File: src/rtl/pic_pkg.sv
// pic_pkg: shared constants for the PIC interrupt request / in-service stage.
//   NUM_IRQ       - number of request lines (fixed at 8)
//   LOW_PRIO_RST  - lowest-priority level after reset (IR0 then has top priority)
//   IDLE/WAIT_ACK2 - resolver FSM state encoding
//   EOI_* / ROT_* / SET_PRIO - OCW2 {R,SL,EOI} command encodings
//   SPURIOUS_ID   - id returned when ack1 finds no candidate
package pic_pkg;

    localparam int unsigned NUM_IRQ      = 8;
    localparam logic [2:0]  LOW_PRIO_RST = 3'd7;

    // Resolver FSM states
    localparam logic [0:0] IDLE      = 1'b0;
    localparam logic [0:0] WAIT_ACK2 = 1'b1;

    // OCW2 {R,SL,EOI} commands
    localparam logic [2:0] EOI_NS   = 3'b001;
    localparam logic [2:0] EOI_SP   = 3'b011;
    localparam logic [2:0] ROT_NS   = 3'b101;
    localparam logic [2:0] ROT_SP   = 3'b111;
    localparam logic [2:0] SET_PRIO = 3'b110;

    localparam logic [2:0] SPURIOUS_ID = 3'd7;

    // Priority rank of level idx given lowest level low: 0 is highest priority.
    function automatic logic [2:0] prio_rank(input logic [2:0] idx, input logic [2:0] low);
        return idx - low - 3'd1;
    endfunction

endpackage

File: src/rtl/pic_irq_resolver_if.sv
// pic_irq_resolver_if: request, mask, acknowledge and OCW2 signals between the
// PIC control logic (master) and the request/in-service resolver (slave).
//   ir_in, ltim, imr, aeoi           - request lines and configuration
//   ack1, ack2                       - INTA pulse strobes
//   eoi_valid, eoi_cmd, eoi_level    - OCW2 write
//   int_req, int_id, irr, isr, lowest_prio - resolver status back to control
interface pic_irq_resolver_if;

    logic [7:0] ir_in;
    logic       ltim;
    logic [7:0] imr;
    logic       aeoi;
    logic       ack1;
    logic       ack2;
    logic       eoi_valid;
    logic [2:0] eoi_cmd;
    logic [2:0] eoi_level;
    logic       int_req;
    logic [2:0] int_id;
    logic [7:0] irr;
    logic [7:0] isr;
    logic [2:0] lowest_prio;

    modport master (
        output ir_in, ltim, imr, aeoi, ack1, ack2, eoi_valid, eoi_cmd, eoi_level,
        input  int_req, int_id, irr, isr, lowest_prio
    );

    modport slave (
        input  ir_in, ltim, imr, aeoi, ack1, ack2, eoi_valid, eoi_cmd, eoi_level,
        output int_req, int_id, irr, isr, lowest_prio
    );

endinterface

File: src/rtl/pic_rot_prio_enc.sv
// pic_rot_prio_enc: combinational rotating priority encoder.
//   vec   in  8  request vector
//   low   in  3  lowest-priority level; (low+1) mod 8 is highest
//   valid out 1  any bit of vec set
//   idx   out 3  highest-priority set bit
module pic_rot_prio_enc
    import pic_pkg::*;
(
    input  logic [7:0] vec,
    input  logic [2:0] low,
    output logic       valid,
    output logic [2:0] idx
);

    logic [2:0] pos;

    // Scan from lowest priority (k=8 -> low) up to highest (k=1), so the
    // last hit is the winner.
    always_comb begin
        valid = 1'b0;
        idx   = 3'd0;
        pos   = 3'd0;
        for (int k = NUM_IRQ; k >= 1; k--) begin
            pos = low + 3'(k);
            if (vec[pos]) begin
                valid = 1'b1;
                idx   = pos;
            end
        end
    end

endmodule

File: src/rtl/pic_irq_resolver.sv
// pic_irq_resolver: PIC interrupt request register, masking, priority
// resolution (fully nested / rotating), in-service tracking and EOI handling.
//   clk    in  system clock, rising edge
//   rst_n  in  asynchronous active-low reset
//   bus    slave modport of pic_irq_resolver_if (requests, acks, OCW2, status)
module pic_irq_resolver
    import pic_pkg::*;
(
    input  logic               clk,
    input  logic               rst_n,
    pic_irq_resolver_if.slave  bus
);

    logic [7:0] ir_q;
    logic [7:0] irr_q, irr_d;
    logic [7:0] isr_q, isr_d;
    logic [0:0] state_q, state_d;
    logic       int_req_q, int_req_d;
    logic [2:0] int_id_q, int_id_d;
    logic       spur_q, spur_d;
    logic [2:0] low_q, low_d;

    logic       cand_vld, top_vld;
    logic [2:0] cand_idx, top_idx;
    logic [7:0] edge_det, grant_mask, clr_mask;
    logic       ack1_take, ack2_take, grant;

    pic_rot_prio_enc u_cand_enc (
        .vec   (irr_q & ~bus.imr),
        .low   (low_q),
        .valid (cand_vld),
        .idx   (cand_idx)
    );

    pic_rot_prio_enc u_isr_enc (
        .vec   (isr_q),
        .low   (low_q),
        .valid (top_vld),
        .idx   (top_idx)
    );

    always_comb begin
        edge_det   = bus.ir_in & ~ir_q;
        ack1_take  = bus.ack1 && (state_q == IDLE);
        ack2_take  = bus.ack2 && (state_q == WAIT_ACK2);
        grant      = ack1_take && cand_vld;
        grant_mask = grant ? (8'd1 << cand_idx) : 8'd0;

        state_d  = state_q;
        int_id_d = int_id_q;
        spur_d   = spur_q;
        low_d    = low_q;
        clr_mask = 8'd0;

        if (bus.eoi_valid) begin
            case (bus.eoi_cmd)
                EOI_NS: if (top_vld) clr_mask = 8'd1 << top_idx;
                EOI_SP: clr_mask = 8'd1 << bus.eoi_level;
                ROT_NS: begin
                    if (top_vld) begin
                        clr_mask = 8'd1 << top_idx;
                        low_d    = top_idx;
                    end
                end
                ROT_SP: begin
                    clr_mask = 8'd1 << bus.eoi_level;
                    low_d    = bus.eoi_level;
                end
                SET_PRIO: low_d = bus.eoi_level;
                default: ;
            endcase
        end

        if (ack1_take) begin
            state_d  = WAIT_ACK2;
            int_id_d = cand_vld ? cand_idx : SPURIOUS_ID;
            spur_d   = !cand_vld;
        end else if (ack2_take) begin
            state_d = IDLE;
            if (bus.aeoi && !spur_q) clr_mask = clr_mask | (8'd1 << int_id_q);
        end

        // Clear before set: a same-cycle ack1 set or fresh edge always wins.
        isr_d = (isr_q & ~clr_mask) | grant_mask;
        irr_d = ((bus.ltim ? bus.ir_in : irr_q) & ~grant_mask) | edge_det;

        int_req_d = (state_q == IDLE) && !bus.ack1 && cand_vld &&
                    (!top_vld || (prio_rank(cand_idx, low_q) < prio_rank(top_idx, low_q)));
    end

    always_ff @(posedge clk or negedge rst_n) begin
        if (!rst_n) begin
            ir_q      <= 8'hFF;
            irr_q     <= 8'd0;
            isr_q     <= 8'd0;
            state_q   <= IDLE;
            int_req_q <= 1'b0;
            int_id_q  <= 3'd0;
            spur_q    <= 1'b0;
            low_q     <= LOW_PRIO_RST;
        end else begin
            ir_q      <= bus.ir_in;
            irr_q     <= irr_d;
            isr_q     <= isr_d;
            state_q   <= state_d;
            int_req_q <= int_req_d;
            int_id_q  <= int_id_d;
            spur_q    <= spur_d;
            low_q     <= low_d;
        end
    end

    assign bus.int_req     = int_req_q;
    assign bus.int_id      = int_id_q;
    assign bus.irr         = irr_q;
    assign bus.isr         = isr_q;
    assign bus.lowest_prio = low_q;

endmodule

File: src/flat_wrapper.sv
// flat-port wrapper written by rule: the top's interface ports become plain ports
module pic_irq_resolver_flat import pic_pkg::*;
  (clk, rst_n, bus_ir_in, bus_ltim, bus_imr, bus_aeoi, bus_ack1, bus_ack2, bus_eoi_valid, bus_eoi_cmd, bus_eoi_level, bus_int_req, bus_int_id, bus_irr, bus_isr, bus_lowest_prio);
  pic_irq_resolver_if bus_i ();
  input  logic clk;
  input  logic rst_n;
  input wire logic [$bits(bus_i.ir_in)-1:0] bus_ir_in;
  input wire logic [$bits(bus_i.ltim)-1:0] bus_ltim;
  input wire logic [$bits(bus_i.imr)-1:0] bus_imr;
  input wire logic [$bits(bus_i.aeoi)-1:0] bus_aeoi;
  input wire logic [$bits(bus_i.ack1)-1:0] bus_ack1;
  input wire logic [$bits(bus_i.ack2)-1:0] bus_ack2;
  input wire logic [$bits(bus_i.eoi_valid)-1:0] bus_eoi_valid;
  input wire logic [$bits(bus_i.eoi_cmd)-1:0] bus_eoi_cmd;
  input wire logic [$bits(bus_i.eoi_level)-1:0] bus_eoi_level;
  output wire logic [$bits(bus_i.int_req)-1:0] bus_int_req;
  output wire logic [$bits(bus_i.int_id)-1:0] bus_int_id;
  output wire logic [$bits(bus_i.irr)-1:0] bus_irr;
  output wire logic [$bits(bus_i.isr)-1:0] bus_isr;
  output wire logic [$bits(bus_i.lowest_prio)-1:0] bus_lowest_prio;
  assign bus_i.ir_in = bus_ir_in;
  assign bus_i.ltim = bus_ltim;
  assign bus_i.imr = bus_imr;
  assign bus_i.aeoi = bus_aeoi;
  assign bus_i.ack1 = bus_ack1;
  assign bus_i.ack2 = bus_ack2;
  assign bus_i.eoi_valid = bus_eoi_valid;
  assign bus_i.eoi_cmd = bus_eoi_cmd;
  assign bus_i.eoi_level = bus_eoi_level;
  assign bus_int_req = bus_i.int_req;
  assign bus_int_id = bus_i.int_id;
  assign bus_irr = bus_i.irr;
  assign bus_isr = bus_i.isr;
  assign bus_lowest_prio = bus_i.lowest_prio;
  pic_irq_resolver u_core (.clk(clk), .rst_n(rst_n), .bus(bus_i));
endmodule
File: config.mk
export PLATFORM = asap7
export DESIGN_NAME = pic_irq_resolver_flat
export DESIGN_NICKNAME = d
export VERILOG_FILES = /design/src/rtl/pic_pkg.sv /design/src/rtl/pic_irq_resolver_if.sv /design/src/rtl/pic_rot_prio_enc.sv /design/src/rtl/pic_irq_resolver.sv /design/src/flat_wrapper.sv
export SDC_FILE = /design/constraint.sdc
export NUM_CORES = 1
export LEC_CHECK = 0
export BUFFER_PORTS_ARGS = -buffer_cell BUFx2_ASAP7_75t_R
export CAP_MARGIN = 10
export CORE_MARGIN = 1.5
export CORE_UTILIZATION = 59
export CORNER = WC
export DETAILED_ROUTE_END_ITERATION = 12
export PLACE_DENSITY = 0.8
export RECOVER_POWER = 100
export SYNTH_ARGS = -nofsm -noshare
export SYNTH_HDL_FRONTEND = slang
export SYNTH_HIERARCHICAL = 1
export SYNTH_MINIMUM_KEEP_SIZE = 0
export SYNTH_SLANG_ARGS = --single-unit
File: constraint.sdc
# times in ps, capacitances in fF
create_clock -name clk -period 1140 [get_ports clk]
set_input_delay 114 -clock clk [delete_from_list [all_inputs] [get_ports clk]]
set_output_delay 114 -clock clk [all_outputs]
set_load 2 [all_outputs]
==> impl_results.md, run 1 <==
- Die height: roughly 12 microns
- Critical Path Source Type: flip-flop
- Share of layout cells above drive strength 1: 0.3508
- Most area-consuming cells after synthesis: DFFASRHQNx1 (24%), OA211x2 (8.1%), NAND2x1 (6.9%)
- Vias in the first global route: approximately 4k
- Avg WL per Cell: roughly 2.1 microns
- Ys Warns: 35
- CTS tree: done
- Buffers on Ports: between 50 and 60
- CTS root buffer: BUFx2
- Vias per cell: just under 8
- Commonest non-fill, non-tap cells in the layout: BUFx2 (60), INVx1 (56), NAND2x1 (41), OA211x2 (36)
- Setup Viol. Count Final: 0
- Die area: between 150 and 200 sq um
- Most common cell after layout, fill and taps aside: BUFx2
- CTS resizes: 0
- # Max-Cap Violations: 0
- Longest Clk Path Bufs: 2
- Design Power: ~240 uW
- Final wirelength: 1177 microns
- Avg Cell Area, Syn: 0.1210 sq um
- FILL cells: 494
- Tot GR Track Use: 0.09349
- Hold buffer count at cts: 0
- H-Tree Depth: 2
- Post-synth top area share: 0.2409
- Final Cycle Share: 0.8946
- Multi-input gate area: between 30 and 40 sq um
- Post-DP HPWL: 954 microns
- DRC: 0
- Reg power frac: 0.164
- Crit Path Max Fanout: 26
- Post-route ant nets: 0
- R2R cell count: 14
- Iteration-0 DRC Markers: between 150 and 200
- Initial core utilization: 0.6054
- Internal power: 127.2 uW
- Core ar.: about 86 sq um
- Post-synth cell types: 36
- First-pass detailed-route iteration total: 4
- Post-CTS setup buffers: 0
- Placer congestion estimate: around 0.56
- Worst ir drop on vdd: approximately 0.0017 V
- Sw Ratio: 0.4750
- Static Leak: 0.5057 uW
- Placed Cells: 556
- Row count: 34
- Fin. Hold Viols: 0
- Req. time, crit path: approximately 1200 ps
- Worst Tran Pin Value: 265.9 ps
- Worst slew margin: 0.1689
- Worst Path Class, Setup: reg -> reg
- Outcome: completed
- Largest net degree at the start of global routing: 54
- Synthesized instance count: ~430
- Arrival @ worst endpoint: between 1000 and 1500 ps
- Worst skew pair latency: 80 ps
- Hold path cells: 1
- Endpoint class of the critical path: flip-flop
- GRT overflow: 0
- Hold Crit Class: in -> reg
- Num CTS Buffers: 5
- Setup TNS Final: 0 ps
- Global-route wire length before repair: 1910 microns
- Minimum clock period: between 1000 and 1500 ps
- Cell Count, Final, Fillers Out: around 560
- FF/Latch Area: around 13 sq um
- Area leader, netlist: DFFASRHQNx1
- Synth-to-layout area growth: 9.605%
- Clk sinks: 33
- RSZ-0062 raised after global routing: no
- PD cells: around 4300 nW/um^2
- Fmax: between 0.9 and 1 GHz
- Slew Viols, Final: 0
- Yosys reg bits: 33
- Netlist Area Pre-Place: about 52 sq um
- Total number of vias: approximately 4.4k
- Worst-path clk slew: 57 ps
- Diodes inserted: 0
- Combinational cell fraction of total power: 0.756
- Io pins: 52
- Clock network fraction of total power: 0.080
- Clock Skews: approximately 10 ps
- Seq/Total Area, Yosys: 0.2409
- Die W: 12.38 microns
- Final nets: 526
- NetSw: around 120 uW
## state kept, by name, indices dropped and copies added, names as in the netlist
name	count
u_core/bus.irr	8
u_core/bus.isr	8
u_core/ir_q	8
u_core/bus.int_id	3
u_core/bus.lowest_prio	3
u_core/bus.int_req	1
u_core/spur_q	1
u_core/state_q	1
## power groups by stage
stage          clock (uW)  combinational (uW)  sequential [uW]
3_3_place_gp            0                 179             40.5
4_1_cts              19.4                 182             39.9
3_5_place_dp            0                 182             40.7
2_1_floorplan           0                 166             39.6
6_report             19.5                 184             39.9
5_1_grt              20.4                 192             40.4
## Yosys cell counts, drive strengths merged
cell and instances:
AND3 16, AND5 2, OR5 4, AOI22 1
XOR2 4, OA211 36, OA21 26, BUF 29
NOR2 10, NOR3 2, AOI21 7, XNOR2 10
AO221 11, INV 58, NAND2 45, AO21 29
OAI22 1, NAND3 1, AND4 6, AO32 12
OAI21 13, DFFASRHQN 33, OR3 32, AOI211 10
AND2 8, AO211 2, AO33 4, TIEHI 1
FA 2, OR2 14
## worst max-delay path, cell delays in order (launching register included)
cell and delay (ps):
DFFASRHQNx1 126, INVx1 139, INVx1 118, OA211x2 105, AOI211x1 53, AOI211x1 35
AO21x1 37, AO221x1 46, AO211x2 36, OA211x2 72, FAx1 48, XOR2x2 58
OR3x1 46, OA211x2 54, AOI21x1 19
## stage by stage
stage	hold WS (ps)	util	setup slack (ps)	area, sq um
floorplan	71.16	-	256.3	53.32
global placement	87.41	0.6552	214.4	56.19
detailed placement	89.50	0.6552	194.2	56.19
CTS	27.33	0.6653	189.9	57.05
global route	21.73	0.6636	75.58	56.91
finish	26.48	0.6636	120.2	56.91
## final cells by class
class,count,area share
clock buffers,7,0.01358
well taps,68,0.03485
multi-input cells,308,0.5875
repair buffers,56,0.07200
clock inverters,1,0.001537
flip-flops and latches,33,0.2198
inverters,58,0.04535
tie cells,33,0.02537
## path summary, 6_finish.rpt
check / from / to / slack, ps
hold / removal: bus_ir_in[0] / u_core/ir_q[0] / 26
setup / recovery: u_core/bus.lowest_prio[0] / u_core/bus.int_req / 120
min in group asynchronous: rst_n / u_core/bus.irr[2] / 41
setup reg to reg: u_core/bus.lowest_prio[0] / u_core/bus.int_req / 120
hold reg to reg: u_core/bus.int_id[0] / u_core/bus.int_id[0] / 92
max in group asynchronous: rst_n / u_core/ir_q[6] / 913
## layer usage
metal	routed length, microns	up-vias	global-route usage
M5	34	0	0.01698
M4	136	48	0.01860
M6	0	0	0
M7	0	-	0
M3	617	373	0.2040
M2	388	2359	0.2104
M1	-	1634	-
## cells by family (layout without fill, tap and decap cells)
group           after synthesis  count (layout)  synth area share
other cells                   1              33         0.0008425
flops                        33              33            0.2409
compound gates              152             152            0.3432
fa+ha+maj                     2               2          0.007863
xor+xnor                     14              14           0.04325
buf+inv                      87             122            0.1120
simple gates                140             140            0.2519
Note: power is estimated with default switching activity, not from simulation.
==> run 2: changes to the inputs <==
--- a/config.mk
+++ b/config.mk
@@ -8,10 +8,10 @@
 export BUFFER_PORTS_ARGS = -buffer_cell BUFx2_ASAP7_75t_R
 export CAP_MARGIN = 10
 export CORE_MARGIN = 1.5
-export CORE_UTILIZATION = 59
+export CORE_UTILIZATION = 55
 export CORNER = WC
 export DETAILED_ROUTE_END_ITERATION = 12
-export PLACE_DENSITY = 0.8
+export PLACE_DENSITY = 0.75
 export RECOVER_POWER = 100
 export SYNTH_ARGS = -nofsm -noshare
 export SYNTH_HDL_FRONTEND = slang
==> impl_results.md, run 2 (synthesis gave the netlist of run 1 again) <==
- Setup slack, reg-to-reg: 158 ps (+38 ps)
- Clock network fraction of total power: 0.064 (-0.016)
- Placer congestion estimate: 0.5522 (-1.4%)
- Design area: 56.64 sq um (-0.46%)
- Minimum clock period: 981.9 ps (-37.98 ps)
- Post-CTS setup buffers: 0 (unchanged)
- Outcome: completed
- Num CTS Buffers: 5 (unchanged)
- Die area: 161.7 sq um (+5.5%)
- # Max-Cap Violations: 0 (unchanged)
- Clk sinks: 33 (unchanged)
- Post-DP Area: 56.16 sq um (about the same)
- Post-route ant nets: 0 (unchanged)
- Setup Viol. Count Final: 0 (unchanged)
- First-pass detailed-route iteration total: 4 (unchanged)
- Hold buffer count at cts: 0 (unchanged)
- Reg-to-reg endpoint: u_core/bus.int_req
- R2R cell count: 15 (+1)
- NetSw: 114.7 uW (-0.75%)
- Crit Reg-Reg Startpoint: u_core/bus.lowest_prio[0]
- Die height: 12.72 microns (+2.7%)
- Row count: 35 (+2.9%)
- Largest net degree at the start of global routing: 53 (-1.9%)
- Buffers on Ports: 51 (unchanged)
- Die W: 12.72 microns (+2.7%)
- Crit. Startpoint: u_core/bus.lowest_prio[0]
- Hold endpoint: u_core/ir_q[2]
- Slew Viols, Final: 0 (unchanged)
- Critical Path Source Type: flip-flop
- Global-route wire length before repair: 1843 microns (-3.5%)
- Avg WL per Cell: 2.032 microns (-2.6%)
- Commonest non-fill, non-tap cells in the layout: BUFx2 (60), INVx1 (56), NAND2x1 (41), OA211x2 (36)
- Sw Ratio: 0.4836 (+0.008554)
- Final nets: 525 (-0.19%)
- GRT overflow: 0 (unchanged)
- Total number of vias: 4336 (-1.8%)
- Worst skew pair latency: 81 ps (about the same)
- CTS root buffer: BUFx2
- Most common cell after layout, fill and taps aside: BUFx2
- Setup TNS Final: 0 ps (unchanged)
- Reg power frac: 0.168 (+0.004)
- CTS tree: done
- Worst slew margin: 0.2133 (+0.04439)
- Req. time, crit path: 1198 ps (about the same)
- Min-delay src: bus_ir_in[2]
- Static Leak: 0.4985 uW (-1.4%)
- Worst-path clk slew: 56 ps (about the same)
- H-Tree Depth: 2 (unchanged)
- CTS resizes: 0 (unchanged)
- Vias per cell: 7.674 (-1.9%)
- Post-DP HPWL: 938.4 microns (-1.6%)
- Longest Clk Path Bufs: 2 (unchanged)
- Core ar.: 91.34 sq um (+6.5%)
- RSZ-0062 raised after global routing: no
- Clock Skews: 9.279 ps (-0.8357 ps)
- Fmax: 1.018 GHz (+3.9%)
- Final wirelength: 1148 microns (-2.5%)
- Fin. Hold Viols: 0 (unchanged)
- Iteration-0 DRC Markers: 155 (-3.1%)
- Combinational cell fraction of total power: 0.768 (+0.012)
- Io pins: 52 (unchanged)
- Synth-to-layout area growth: 9.099%
- Worst ir drop on vdd: 0.001513 V (-12%)
- Worst Path Class, Setup: reg -> reg
- Initial core utilization: 0.5684 (-0.03701)
- Hold path cells: 1 (unchanged)
- Diodes inserted: 0 (unchanged)
- Hold Crit Class: in -> reg
- Final Cycle Share: 0.8613 (-0.03331)
- Worst Tran Pin Value: 251.7 ps (-14.21 ps)
- Internal power: 122.0 uW (-4.1%)
- Vias in the first global route: 3836 (-4.1%)
- Arrival @ worst endpoint: 1040 ps (-37 ps)
- DRC: 0 (unchanged)
- Share of layout cells above drive strength 1: 0.3495 (-0.001312)
- Endpoint class of the critical path: flip-flop
- Tot GR Track Use: 0.08374 (-0.009741)
- PD cells: 4188 nW/um^2 (-2.0%)
- Crit Path Max Fanout: 29 (+12%)
-- run 2: cell count changes in the layout (fill, tap and decap cells not counted), sizes merged --
cell  before  now
INV       59   61
BUF       63   60
-- run 2: through the flow --
stage	util	hold slack [ps]	total power [uW]	setup slack (ps)	cells
after detailed placement	0.6148	88.68	221.6	198.2	557
after global routing	0.6201	17.55	247.4	125.2	565
after CTS	0.6217	25.10	236.5	195.6	565
after global placement	0.6148	88.35	219.9	213.0	557
after floorplan	-	71.16	205.8	256.3	461
final	0.6201	26.10	237.2	158.1	565
-- run 2: area by class of cell --
type | count | area [sq um]
Tap cell | 70 | 2.041
Tie cell | 33 | 1.443
Multi-Input combinational cell | 308 | 33.43
Clock buffer | 5 | 0.3645
Clock inverter | 3 | 0.2624
Inverter | 58 | 2.581
Fill cell | 557 | 34.70
Timing Repair Buffer | 55 | 4.010
Sequential cell | 33 | 12.51
-- run 2: critical path, stage by stage (launching register included) --
cell	delay, ps
DFFASRHQNx1	132
INVx2	91
INVx1	93
OA211x2	94
OR3x1	64
OAI21x1	32
AOI211x1	27
AO221x1	52
AO211x2	36
OA211x2	66
INVx1	45
FAx1	44
XOR2x2	61
OR3x1	46
OA211x2	55
AOI21x1	18
-- run 2: worst max path at each step --
stage	end	slack, ps	cells past startpoint
floorplan	u_core/bus.int_req	256	18
global placement	u_core/bus.int_req	213	15
detailed placement	u_core/bus.int_req	198	15
CTS	u_core/bus.int_req	196	15
global route	u_core/bus.int_req	125	15
finish	u_core/bus.int_req	158	15
-- run 2: power by group through the flow --
stage / sequential (uW) / combinational (uW) / clock [uW]
after floorplan: 39.6 / 166 / 0
after global placement: 40.4 / 179 / 0
after detailed placement: 40.6 / 181 / 0
after CTS: 39.8 / 182 / 15.2
after global routing: 40.4 / 191 / 16.1
final: 39.8 / 182 / 15.2
-- run 2: per-layer routing --
| layer | wire length [microns] | track usage | vias to the layer above | share of wire |
|---|---|---|---|---|
| M7 | 0 | 0 | - | 0 |
| M1 | - | - | 1632 | - |
| M5 | 30 | 0.01725 | 0 | 0.026 |
| M6 | 0 | 0 | 0 | 0 |
| M4 | 120 | 0.02042 | 36 | 0.10 |
| M3 | 580 | 0.1732 | 298 | 0.51 |
| M2 | 416 | 0.1949 | 2370 | 0.36 |
